File: config.mk
export PLATFORM = asap7
export DESIGN_NAME = me_search_ctrl_flat
export DESIGN_NICKNAME = d
export VERILOG_FILES = /design/src/rtl/me_search_ctrl_if.sv /design/src/rtl/me_search_ctrl.sv /design/src/flat_wrapper.sv
export SDC_FILE = /design/constraint.sdc
export NUM_CORES = 1
export LEC_CHECK = 0
export ABC_AREA = 0
export BUFFER_PORTS_ARGS = -buffer_cell BUFx2_ASAP7_75t_R
export CAP_MARGIN = 15
export CORE_AREA = 1 1 9.9 12.2
export CORNER = BC
export DETAILED_ROUTE_END_ITERATION = 10
export DIE_AREA = 0 0 10.9 13.2
export MAX_ROUTING_LAYER = M5
export PLACE_DENSITY = 0.93
export SYNTH_ARGS = -nofsm -noshare
export SYNTH_HDL_FRONTEND = slang
export SYNTH_SLANG_ARGS = --single-unit
File: constraint.sdc
# times in ps, capacitances in fF
create_clock -name clock -period 770 [get_ports clock]
set_clock_uncertainty 15 [all_clocks]
set_input_delay 77 -clock clock [delete_from_list [all_inputs] [get_ports clock]]
set_output_delay 77 -clock clock [all_outputs]
set_load 5 [all_outputs]
File: src/rtl/me_search_ctrl_if.sv
// rtl/me_search_ctrl_if.sv - control/result bundle of me_search_ctrl; abort present when ME_SEARCH_CTRL_ABORT_EN is defined
interface me_search_ctrl_if #(
    parameter int NUM_PE = 16
);
    logic              start;
`ifdef ME_SEARCH_CTRL_ABORT_EN
    logic              abort;
`endif
    logic              busy;
    logic              done;
    logic              compstart;
    logic [NUM_PE-1:0] pe_clear;
    logic [NUM_PE-1:0] pe_accum;
    logic [NUM_PE-1:0] peready;
    logic [3:0]        vectorx;
    logic [3:0]        vectory;
    logic [7:0]        addr_r;
    logic [8:0]        addr_s;

`ifdef ME_SEARCH_CTRL_ABORT_EN
    modport master (
        output start, abort,
        input  busy, done, compstart, pe_clear, pe_accum, peready,
               vectorx, vectory, addr_r, addr_s
    );
    modport slave (
        input  start, abort,
        output busy, done, compstart, pe_clear, pe_accum, peready,
               vectorx, vectory, addr_r, addr_s
    );
`else
    modport master (
        output start,
        input  busy, done, compstart, pe_clear, pe_accum, peready,
               vectorx, vectory, addr_r, addr_s
    );
    modport slave (
        input  start,
        output busy, done, compstart, pe_clear, pe_accum, peready,
               vectorx, vectory, addr_r, addr_s
    );
`endif
endinterface

File: src/rtl/me_search_ctrl.sv
// rtl/me_search_ctrl.sv - full-search motion estimation sequencer; optional abort input via ME_SEARCH_CTRL_ABORT_EN
module me_search_ctrl #(
    parameter int NUM_PE   = 16,
    parameter int NUM_PASS = 16
) (
    input  logic           clock,
    input  logic           reset_n,
    me_search_ctrl_if.slave bus
);
    typedef enum logic [1:0] {IDLE, RUN, DONE} state_t;

    localparam logic [8:0] T_LAST    = 9'(NUM_PE + 255);
    localparam logic [3:0] LAST_PASS = 4'(NUM_PASS - 1);

    state_t      state, state_n;
    logic [8:0]  t, t_n;
    logic [3:0]  pass, pass_n;
    logic        abort_req;

`ifdef ME_SEARCH_CTRL_ABORT_EN
    assign abort_req = bus.abort;
`else
    assign abort_req = 1'b0;
`endif

    always_ff @(posedge clock) begin
        if (!reset_n) begin
            state <= IDLE;
            t     <= '0;
            pass  <= '0;
        end else begin
            state <= state_n;
            t     <= t_n;
            pass  <= pass_n;
        end
    end

    always_comb begin
        state_n = state;
        t_n     = t;
        pass_n  = pass;
        case (state)
            IDLE: begin
                if (bus.start && !abort_req) begin
                    state_n = RUN;
                    t_n     = '0;
                    pass_n  = '0;
                end
            end
            RUN: begin
                if (abort_req) begin
                    state_n = IDLE;
                    t_n     = '0;
                    pass_n  = '0;
                end else if (t == T_LAST) begin
                    if (pass == LAST_PASS) begin
                        state_n = DONE;
                    end else begin
                        pass_n = pass + 4'd1;
                        t_n    = '0;
                    end
                end else begin
                    t_n = t + 9'd1;
                end
            end
            DONE:    state_n = IDLE;
            default: state_n = IDLE;
        endcase
    end

    // Outputs are decoded from the next state so the registered copy lines up with the current t/pass.
    logic              busy_n, done_n, compstart_n;
    logic [NUM_PE-1:0] clear_n, accum_n, ready_n;
    logic [3:0]        vectorx_n, vectory_n;
    logic [7:0]        addr_r_n;
    logic [8:0]        addr_s_n;
    logic [9:0]        te;

    always_comb begin
        busy_n      = 1'b0;
        done_n      = (state_n == DONE);
        compstart_n = 1'b0;
        clear_n     = '0;
        accum_n     = '0;
        ready_n     = '0;
        vectorx_n   = '0;
        vectory_n   = '0;
        addr_r_n    = '0;
        addr_s_n    = '0;
        te          = {1'b0, t_n};
        if (state_n == RUN) begin
            busy_n      = 1'b1;
            compstart_n = 1'b1;
            vectory_n   = pass_n;
            for (int i = 0; i < NUM_PE; i++) begin
                accum_n[i] = (te >= 10'(i)) && (te <= 10'(i) + 10'd255);
                clear_n[i] = (te == 10'(i));
                ready_n[i] = (te == 10'(i) + 10'd256);
            end
            if (t_n >= 9'd256) begin
                // Drain: addresses hold their t=255 values while the last PEs finish.
                vectorx_n = t_n[3:0];
                addr_r_n  = 8'hFF;
                addr_s_n  = {{1'b0, pass_n} + 5'd15, 4'hF};
            end else begin
                addr_r_n  = t_n[7:0];
                addr_s_n  = {{1'b0, t_n[7:4]} + {1'b0, pass_n}, t_n[3:0]};
            end
        end
    end

    always_ff @(posedge clock) begin
        if (!reset_n) begin
            bus.busy      <= 1'b0;
            bus.done      <= 1'b0;
            bus.compstart <= 1'b0;
            bus.pe_clear  <= '0;
            bus.pe_accum  <= '0;
            bus.peready   <= '0;
            bus.vectorx   <= '0;
            bus.vectory   <= '0;
            bus.addr_r    <= '0;
            bus.addr_s    <= '0;
        end else begin
            bus.busy      <= busy_n;
            bus.done      <= done_n;
            bus.compstart <= compstart_n;
            bus.pe_clear  <= clear_n;
            bus.pe_accum  <= accum_n;
            bus.peready   <= ready_n;
            bus.vectorx   <= vectorx_n;
            bus.vectory   <= vectory_n;
            bus.addr_r    <= addr_r_n;
            bus.addr_s    <= addr_s_n;
        end
    end
endmodule

File: src/flat_wrapper.sv
// flat-port wrapper written by rule: the top's interface ports become plain ports
module me_search_ctrl_flat 
#(
    parameter int NUM_PE   = 16,
    parameter int NUM_PASS = 16
)
  (clock, reset_n, bus_start, bus_busy, bus_done, bus_compstart, bus_pe_clear, bus_pe_accum, bus_peready, bus_vectorx, bus_vectory, bus_addr_r, bus_addr_s);
  me_search_ctrl_if #(.NUM_PE(NUM_PE)) bus_i ();
  input  logic clock;
  input  logic reset_n;
  input wire logic [$bits(bus_i.start)-1:0] bus_start;
  output wire logic [$bits(bus_i.busy)-1:0] bus_busy;
  output wire logic [$bits(bus_i.done)-1:0] bus_done;
  output wire logic [$bits(bus_i.compstart)-1:0] bus_compstart;
  output wire logic [$bits(bus_i.pe_clear)-1:0] bus_pe_clear;
  output wire logic [$bits(bus_i.pe_accum)-1:0] bus_pe_accum;
  output wire logic [$bits(bus_i.peready)-1:0] bus_peready;
  output wire logic [$bits(bus_i.vectorx)-1:0] bus_vectorx;
  output wire logic [$bits(bus_i.vectory)-1:0] bus_vectory;
  output wire logic [$bits(bus_i.addr_r)-1:0] bus_addr_r;
  output wire logic [$bits(bus_i.addr_s)-1:0] bus_addr_s;
  assign bus_i.start = bus_start;
  assign bus_busy = bus_i.busy;
  assign bus_done = bus_i.done;
  assign bus_compstart = bus_i.compstart;
  assign bus_pe_clear = bus_i.pe_clear;
  assign bus_pe_accum = bus_i.pe_accum;
  assign bus_peready = bus_i.peready;
  assign bus_vectorx = bus_i.vectorx;
  assign bus_vectory = bus_i.vectory;
  assign bus_addr_r = bus_i.addr_r;
  assign bus_addr_s = bus_i.addr_s;
  me_search_ctrl #(.NUM_PE(NUM_PE), .NUM_PASS(NUM_PASS)) u_core (.clock(clock), .reset_n(reset_n), .bus(bus_i));
endmodule
# Yosys cells after proc, flatten, opt, wreduce, memory -nomap -nowiden
# Cells that the tools add are included.
[totals]
ff_bits = 90
latch_bits = 0
ramBits = 0
rom_bits = 0
input_bits = 3
output_inout_bits = 76
memories = 0
[classes]
add_sub_neg = 4
n_mul = 0
n_div = 0
order_cmp = 32
n_eq_ne = 36
n_shift = 0
muxes = 15
bitwise = 0
reduce_logical = 19
[ops]
columns = ["op", "n"]
rows = [
  ["9-bit equality test (second input constant)", 17],
  ["9-bit <= comparator (second input constant)", 15],
  ["9-bit by 4-bit equality test with 1-bit output (second input constant)", 8],
  ["9-bit by 4-bit greater-or-equal comparator with 1-bit output (second input constant)", 8],
  ["9-bit by 3-bit equality test with 1-bit output (second input constant)", 4],
  ["9-bit by 3-bit greater-or-equal comparator with 1-bit output (second input constant)", 4],
  ["9-bit 2-to-1 mux", 4],
  ["9-bit by 2-bit equality test with 1-bit output (second input constant)", 2],
  ["9-bit by 2-bit greater-or-equal comparator with 1-bit output (second input constant)", 2],
  ["9-bit case mux with 2 select lines", 1],
  ["1-bit logical AND", 15],
  ["4-bit 2-to-1 mux", 3],
  ["9-bit by 1-bit adder with 9-bit output (second input constant)", 1],
  ["9-bit by 1-bit equality test with 1-bit output (second input constant)", 1],
  ["9-bit by 1-bit greater-or-equal comparator with 1-bit output (second input constant)", 1],
  ["9-bit greater-or-equal comparator (second input constant)", 1],
  ["9-bit by 8-bit <= comparator with 1-bit output (second input constant)", 1],
  ["9-bit zero test", 1],
  ["8-bit 2-to-1 mux", 1],
  ["4-bit case mux with 2 select lines", 1],
  ["2-bit 2-to-1 mux", 3],
  ["4-bit by 4-bit adder with 5-bit output", 1],
  ["4-bit by 4-bit adder with 5-bit output (second input constant)", 1],
  ["4-bit by 1-bit adder with 4-bit output (second input constant)", 1],
  ["8 further kinds", 9],
]

# Depth between registers and ports, before layout
# Gate-level depths: netlist of run 1.
[logic_depth]
word_depth = 6
mapped_depth = 14
depth_no_buf = 13

# Least setup slack after synthesis of run 1
# Ideal clock, no wire load.
[synth_path]
path_kind = "register to register"
start = "register u_core.t[0]"
end = "register, netlist name u_core.bus.addr_s[7]"
setup_time_ps = 15.0
arrival_ps = 338.3
required_ps = 740.0
slack_ps = 401.7
stages_incl_launch_ff = 14
synth_period_minus_slack_ps = 368.3
cell_sequence = "DFFHQNx1 -> BUFx6f -> OR4x1 -> OR4x2 -> OA21x2 -> AO21x1 -> BUFx2 -> OR2x2 -> FAx1 -> INVx1 -> FAx1 -> XNOR2x2 -> XNOR2x2 -> AND2x2"
[synth_via]
elab_chain_len = 5
word_cells_on_any_way = 16
cone_classes = "add/sub: 3; order compare: 1; eq/ne: 2; mux: 9; reduce/logical: 1"
[synth_rtl]
columns = ["item", "line_no", "source"]
rows = [
  ["start, declared", "me_search_ctrl.sv:16", "logic [8:0] t, t_n;"],
  ["start signal, assigned", "me_search_ctrl.sv:33", "t <= t_n;"],
  ["9-bit by 1-bit adder with 9-bit output (tied with other cells)", "me_search_ctrl.sv:63", "t_n = t + 9'd1;"],
  ["9-bit 2-to-1 mux (tied with other cells)", "me_search_ctrl.sv:55", "end else if (t == T_LAST) begin"],
  ["9-bit case mux with 2 select lines (tied with other cells)", "me_search_ctrl.sv:42", "case (state)"],
  ["9-bit greater-or-equal comparator (tied with other cells)", "me_search_ctrl.sv:100", "if (t_n >= 9'd256) begin"],
  ["9-bit 2-to-1 mux / 2-bit AND reduction (equally long branches)", "n/a", ""],
]
# Parallel ways exist; a longest one is shown, timed or not.
# A chain may end at the register's enable or synchronous reset.

# Worst setup path in the final report of run 1
[layout_path]
start = "register u_core.t[1]"
end = "register, netlist name u_core.bus.addr_s[7]"
[layout_via]
elab_chain_len = 5
word_cells_on_any_way = 16
cone_classes = "add/sub: 3; order compare: 1; eq/ne: 2; mux: 9; reduce/logical: 1"
[layout_rtl]
columns = ["item", "line_no"]
rows = [
  ["9-bit by 1-bit adder with 9-bit output (tied with other cells)", "me_search_ctrl.sv:63"],
  ["9-bit 2-to-1 mux (tied with other cells)", "me_search_ctrl.sv:55"],
  ["9-bit case mux with 2 select lines (tied with other cells)", "me_search_ctrl.sv:42"],
  ["9-bit greater-or-equal comparator (tied with other cells)", "me_search_ctrl.sv:100"],
  ["9-bit 2-to-1 mux / 2-bit AND reduction (equally long branches)", "n/a"],
]
# Parallel ways exist; a longest one is shown, timed or not.

==> out/results.tsv, run 1 <==
metric	value	unit
outcome	finished clean	
Synth async-reset ratio	0	
DRT M2 WL	350	um
XOR/XNOR share of the synthesized area	0.0201	
final core utilization	0.652	
Crit Path Max Fanout	34	
final setup fails	0	
dpl cells	565	
reg2reg start	u_core.t[1]$_SDFF_PN0_	
CTS tree	done	
top_reg_cell synth	DFFHQNx1	
crit share post-route	0.607	
first-pass GRT wire length	1620	um
FP Rows	41	
VDD IR-drop max	2.05	mV
post-synthesis simple-gate area fraction	0.267	
Critical Path AT	493	ps
Starting Density	0.570	
DR WL/cell	1.70	um
fin nets	499	
Cells after Synth	437	
DRC viols	0	
area delta synth->final	14.4	%
CTS Buffer Depth	2	
GRT Total Usage	0.112	
final hold vios	0	
share of cells above drive strength 1	0.381	
flops & latches, synth	84	
syn avg cell area	0.128	um^2
crit path launch type	flip-flop	
worst rel slew slack	0.356	
r2r endpoint	u_core.bus.addr_s[7]$_SDFF_PN0_	
Synth top area share	0.439	
fill cell instance count of the final layout	490	
hold crit path type	input pin to flip-flop	
vias per cell	6.46	
ant diodes	0	
Register Area	24.5	um^2
MaxCap Viol Count	0	
Final Worst Setup Slack	303	ps
Die ar.	144	um^2
Power Dens Cells	5100	nW/um^2
Hold Buf Count CTS	0	
static leakage power	42.1	nW
syn nets	442	
CTS Sinks	84	
slowest CP cell	AO21x1	
largest family of logic cells by synthesized area	simple AND/OR/NAND/NOR gates	
max-slew violation count	0	
Clock Latency Late Sink	49	ps
Reg2Reg Depth	13	
post-CTS setup buffers	0	
cts repair resizes	0	
Post-DP HPWL	734	um
Multi-input gate area	24.9	um^2
WL final	987	um
register area share after synthesis	0.439	
Yosys warning count	1	
setup tns final	0	ps
CTS buffer count	9	
M4 Wirelength	75	um
Remaining Overflow, GRT	0	
Iter 0 DRT Violations	99	
Core ar.	98.0	um^2
setup slack at placement	307	ps
Hold Path Cell Cnt	2	
compound-gate portion of the synthesized area	0.151	
Adder-Cell Fraction of Synth Area	0.00731	
IO Pins	79	
Die X-Extent	10.9	um
vertical die dimension	13.2	um
DR vias	3752	
Root Driver	BUFx4	
non-filler cells, final	581	
cell taking the most area after synthesis	DFFHQNx1	
routability cong.	0.599	
Min-Delay Endpoint	u_core.t[4]$_SDFF_PN0_	
CP Capture Type	flip-flop	
worst-margin pin slew	206	ps
r2r setup slk	303	ps
pin count of the biggest net entering global routing	42	
M3 wire len	522	um
commonest cells in the netlist	DFFHQNx1, INVx1, AND2x2	
Tot Pwr	0.326	mW
highest clock rate	2.14	GHz
vias in the first global route	3513	
CTS clk-pin slew, worst paths	20	ps
Final ANT Viol Nets	0	
Crit Path Category	flip-flop to flip-flop	
Synth area leaders	DFFHQNx1, INVx1, AND2x2, AND3x1, OA21x2	
IO Port Bufs	78	
RSZ-0062 raised after global routing	false	
crit-path cells	OR4x1 > OR4x2 > OA21x2 > AO21x1 > AO21x1 > NAND2x1 > INVx1 > FAx1 > INVx1 > FAx1 > XNOR2x2 > XNOR2x2 > AND2x2	
Hold Crit Start	reset_n	
Critical Path Source	u_core.t[1]$_SDFF_PN0_	
htree depth	3	
Critical Path RT	796	ps
Yosys cell types	39	
drt pass-1 iters	4	
fin crit period	467	ps
Max Used Layer	M5	
CP peak stage delay	85	ps
count leader, synth	DFFHQNx1	
Post-Syn Area	55.8	um^2
[through the flow]
step / hold slack [ps] / area (um^2)
floorplan: 39.4 / 55.8
global placement: 43.1 / 61.1
detailed placement: 44.0 / 61.4
CTS: 33.2 / 63.9
global route: 31.9 / 63.9
finish: 33.1 / 63.9
[state kept, by name, summed over array words and instances, names as in the netlist]
name	count
u_core.t	9
u_core.bus.vectory	4
u_core.pass	4
u_core.bus.vectorx	4
u_core.bus.pe_clear	16
u_core.bus.pe_accum	16
u_core.bus.peready	16
u_core.bus.busy	1
u_core.bus.addr_s	9
u_core.bus.addr_r	4
u_core.state	1
[cells by family after synthesis]
kind of cell	after synthesis
AND/OR/NAND/NOR	154
AO/OA/AOI/OAI	73
XOR/XNOR	7
buffers and inverters	117
adder cells (fa/ha/maj)	2
flip-flops	84
[worst max path at each step]
stage	endpoint	slack [ps]
after global routing	u_core.bus.addr_s[7]$_SDFF_PN0_	290
after floorplan	u_core.bus.addr_s[7]$_SDFF_PN0_	402
after CTS	u_core.bus.addr_s[7]$_SDFF_PN0_	308
after global placement	u_core.bus.addr_s[7]$_SDFF_PN0_	319
after detailed placement	u_core.bus.addr_s[7]$_SDFF_PN0_	307
final	u_core.bus.addr_s[7]$_SDFF_PN0_	303
[where the power goes]
group / leakage [nW] / internal (mW) / switching, mW
clock: 2.27 / 0.0845 / 0.0585
combinational: 26.0 / 0.00539 / 0.0117
sequential: 13.8 / 0.165 / 0.00107
[final cells by class]
type / count / area share
Multi-Input combinational cell: 236 / 0.389
Inverter: 84 / 0.0580
Tap cell: 82 / 0.0374
Clock buffer: 14 / 0.0372
Timing Repair Buffer: 79 / 0.0922
Sequential cell: 84 / 0.383
Clock inverter: 2 / 0.00274
[metal layers]
metal / GRT usage / up-vias
M5: 0.0356 / 0
M4: 0.0246 / 55
M6: - / 0
M7: - / -
M3: 0.185 / 228
M1: - / 1527
M2: 0.172 / 1942
[critical path: cells and delay by family, from the launching register on]
kind                       cells  cell delay, ps
xor gates and xnor gates       2              49
adders and majority gates      2              42
AOI/OAI and AO/OA              3             147
buffers and inverters          2              24
DFF                            1              59
and+or+nand+nor                4             113
[cells in the final DEF (no fill, tap or decap), drive strengths merged]
| cell | count |
|---|---|
| DFFHQN | 84 |
| AOI22 | 2 |
| BUF | 93 |
| OR3 | 15 |
| AO32 | 1 |
| NAND3 | 2 |
| AO31 | 1 |
| OA211 | 6 |
| OR2 | 5 |
| AND2 | 39 |
| NOR2 | 16 |
| OAI21 | 8 |
| NOR3 | 2 |
| OR5 | 3 |
| OA31 | 1 |
| AND3 | 36 |
| FA | 2 |
| OA22 | 5 |
| NAND2 | 9 |
| XNOR2 | 7 |
| AO21 | 11 |
| AOI21 | 12 |
| AND4 | 17 |
| AOI211 | 1 |
| AND5 | 7 |
| OA21 | 22 |
| OR4 | 3 |
| INV | 86 |
| AO22 | 2 |
| AO221 | 1 |
No activity file was read; power rests on OpenSTA's default activity.
==> inputs of run 2 (changes only) <==
- CORE_AREA: 1 1 9.9 12.2 -> 1 1 10.5 13
- DIE_AREA: 0 0 10.9 13.2 -> 0 0 11.5 14
- PLACE_DENSITY: 0.93 -> 0.87
- clock period: 770 -> 376 ps (I/O delays scaled with it)
==> out/results.tsv, run 2 (synthesized netlist as in run 1, its figures left out) <==
metric	value	unit	change
Regs by FF count	u_core.bus.pe_accum x16, u_core.bus.pe_clear x16, u_core.bus.peready x16		unchanged
ant diodes	0		unchanged
crit-path leading delay family	simple AND/OR/NAND/NOR gates		was compound AO/OA/AOI/OAI gates
area delta synth->final	15.2	%	was 14.4%
Clock Latency Late Sink	47	ps	was 49 ps
Tot Pwr	0.630	mW	was 0.326 mW
Starting Density	0.497		was 0.570
Critical Path RT	401	ps	was 796 ps
final hold vios	0		unchanged
Power Dens Cells	9800	nW/um^2	was 5100 nW/um^2
CTS Sinks	84		unchanged
M4 Wirelength	92	um	was 75 um
post-placement cell area	62.1	um^2	was 61.4 um^2
M3 wire len	543	um	was 522 um
worst path bufs/invs	2		unchanged
crit share post-route	0.944		was 0.607
CTS tree	done		unchanged
static leakage power	42.4	nW	was 42.1 nW
dpl cells	579		was 565
CTS clk-pin slew, worst paths	19	ps	was 20 ps
Core ar.	112	um^2	was 98.0 um^2
CP peak stage delay	44	ps	was 85 ps
Reg power frac	0.538		was 0.509
highest clock rate	2.82	GHz	was 2.14 GHz
final setup fails	0		unchanged
Crit Path Category	flip-flop to flip-flop		unchanged
Net Sw Frac	0.222		was 0.219
IO Pins	79		unchanged
Multi-input gate area	24.9	um^2	unchanged
DR WL/cell	1.71	um	was 1.70 um
slowest CP cell	DFFHQNx1		was AO21x1
post-CTS setup buffers	0		unchanged
Final Worst Setup Slack	21.0	ps	was 303 ps
Pint	0.490	mW	was 0.255 mW
DR vias	3768		was 3752
WL final	1020	um	was 987 um
vertical die dimension	14	um	was 13.2 um
CTS buffer count	9		unchanged
clock share of power	0.402		was 0.439
non-filler cells, final	596		was 581
worst rel slew slack	0.704		was 0.356
global routing usage on M2	0.154		was 0.172
crit-path cells	OR4x1 > OR4x2 > OA21x2 > AO21x1 > AO21x1 > NAND2x1 > INVx1 > FAx1 > INVx1 > FAx1 > XNOR2x2 > XNOR2x2 > AND2x2		unchanged
Gate power share	0.059		was 0.052
worst-margin pin slew	94.7	ps	was 206 ps
setup tns final	0	ps	unchanged
DRT M2 WL	335	um	was 350 um
vias per cell	6.32		was 6.46
fill cell instance count of the final layout	556		was 490
max-slew violation count	0		unchanged
htree depth	3		unchanged
vias in the first global route	3696		was 3513
pin count of the biggest net entering global routing	33		was 42
Root Driver	BUFx4		unchanged
routability cong.	0.594		was 0.599
CP Capture Type	flip-flop		unchanged
Psw	0.140	mW	was 0.0712 mW
Post-DP HPWL	775	um	was 734 um
final core utilization	0.573		was 0.652
FP Rows	44		was 41
Iter 0 DRT Violations	135		was 99
GRT Total Usage	0.104		was 0.112
M3 Resource Use GR	0.170		was 0.185
Final ANT Viol Nets	0		unchanged
crit path launch type	flip-flop		unchanged
MaxCap Viol Count	0		unchanged
fin nets	508		was 499
Die X-Extent	11.5	um	was 10.9 um
fin crit period	355	ps	was 467 ps
Crit Path Max Fanout	6		was 34
GRT M4 Usage	0.0282		was 0.0246
Remaining Overflow, GRT	0		unchanged
Register Area	24.5	um^2	unchanged
setup slack at placement	21.7	ps	was 307 ps
final non-filler cell area	64.3	um^2	was 63.9 um^2
Hold Buf Count CTS	1		was 0
GRT busiest layer	M3		unchanged
Critical Path AT	380	ps	was 493 ps
IO Port Bufs	78		unchanged
commonest non-fill, non-tap cell in the layout	DFFHQNx1		unchanged
CTS Buffer Depth	2		unchanged
cts repair resizes	0		unchanged
VDD IR-drop max	3.15	mV	was 2.05 mV
outcome	finished clean		unchanged
most frequent cells in the layout	DFFHQNx1, INVx1, BUFx2, AND2x2, AND3x1		unchanged
Die ar.	161	um^2	was 144 um^2
RSZ-0062 raised after global routing	false		unchanged
drt pass-1 iters	4		unchanged
first-pass GRT wire length	1660	um	was 1620 um
hold crit path type	input pin to flip-flop		unchanged
hold_ws	8.27	ps	was 33.1 ps
share of cells above drive strength 1	0.392		was 0.381
DRC viols	0		unchanged
run 2: changes by cell type in the layout (fill, tap and decap cells not counted):
cell    change
BUFx10      -1
BUFx2       +4
BUFx24      -1
BUFx3       +9
BUFx4f      -1
INVx3       -1
run 2: power groups by stage:
stage                     sequential [mW]  clock (mW)  combinational [mW]
final                               0.339       0.254              0.0374
after global routing                0.339       0.266              0.0388
after CTS                           0.339       0.256              0.0373
after detailed placement            0.352           0              0.0371
after floorplan                     0.351           0              0.0339
after global placement              0.352           0              0.0365
run 2: path summary, 6_finish.rpt:
| check | from | endpoint | slack (ps) | depth (start not counted) |
|---|---|---|---|---|
| max | u_core.t[3]$_SDFF_PN0_ | u_core.bus.addr_s[7]$_SDFF_PN0_ | 21 | 13 |
| min | reset_n | u_core.t[4]$_SDFF_PN0_ | 8 | 3 |
| max reg2reg | u_core.t[3]$_SDFF_PN0_ | u_core.bus.addr_s[7]$_SDFF_PN0_ | 21 | 13 |
| min reg2reg | u_core.pass[3]$_SDFF_PN0_ | u_core.bus.vectory[3]$_SDFF_PN0_ | 44 | 2 |
run 2: cell type report:
cell class                 instances  share of cell area
sequential                        84               0.381
timing repair buffer              88               0.102
clock inverter                     1             0.00159
inverter                          84              0.0576
multi-input combinational        236               0.387
tap                               88              0.0399
clock buffer                      15              0.0317
run 2: per-layer routing:
metal  up-vias  part of all wire
M2        1953              0.33
M5           0             0.045
M3         215              0.53
M1        1545                 -
M4          55             0.090
M7           -                 0
M6           0                 0
run 2: tightest hold or removal path: cells and delay by family:
kind | cells | cell delay, ps
AND/OR/NAND/NOR | 1 | 14
buffers and inverters | 2 | 31
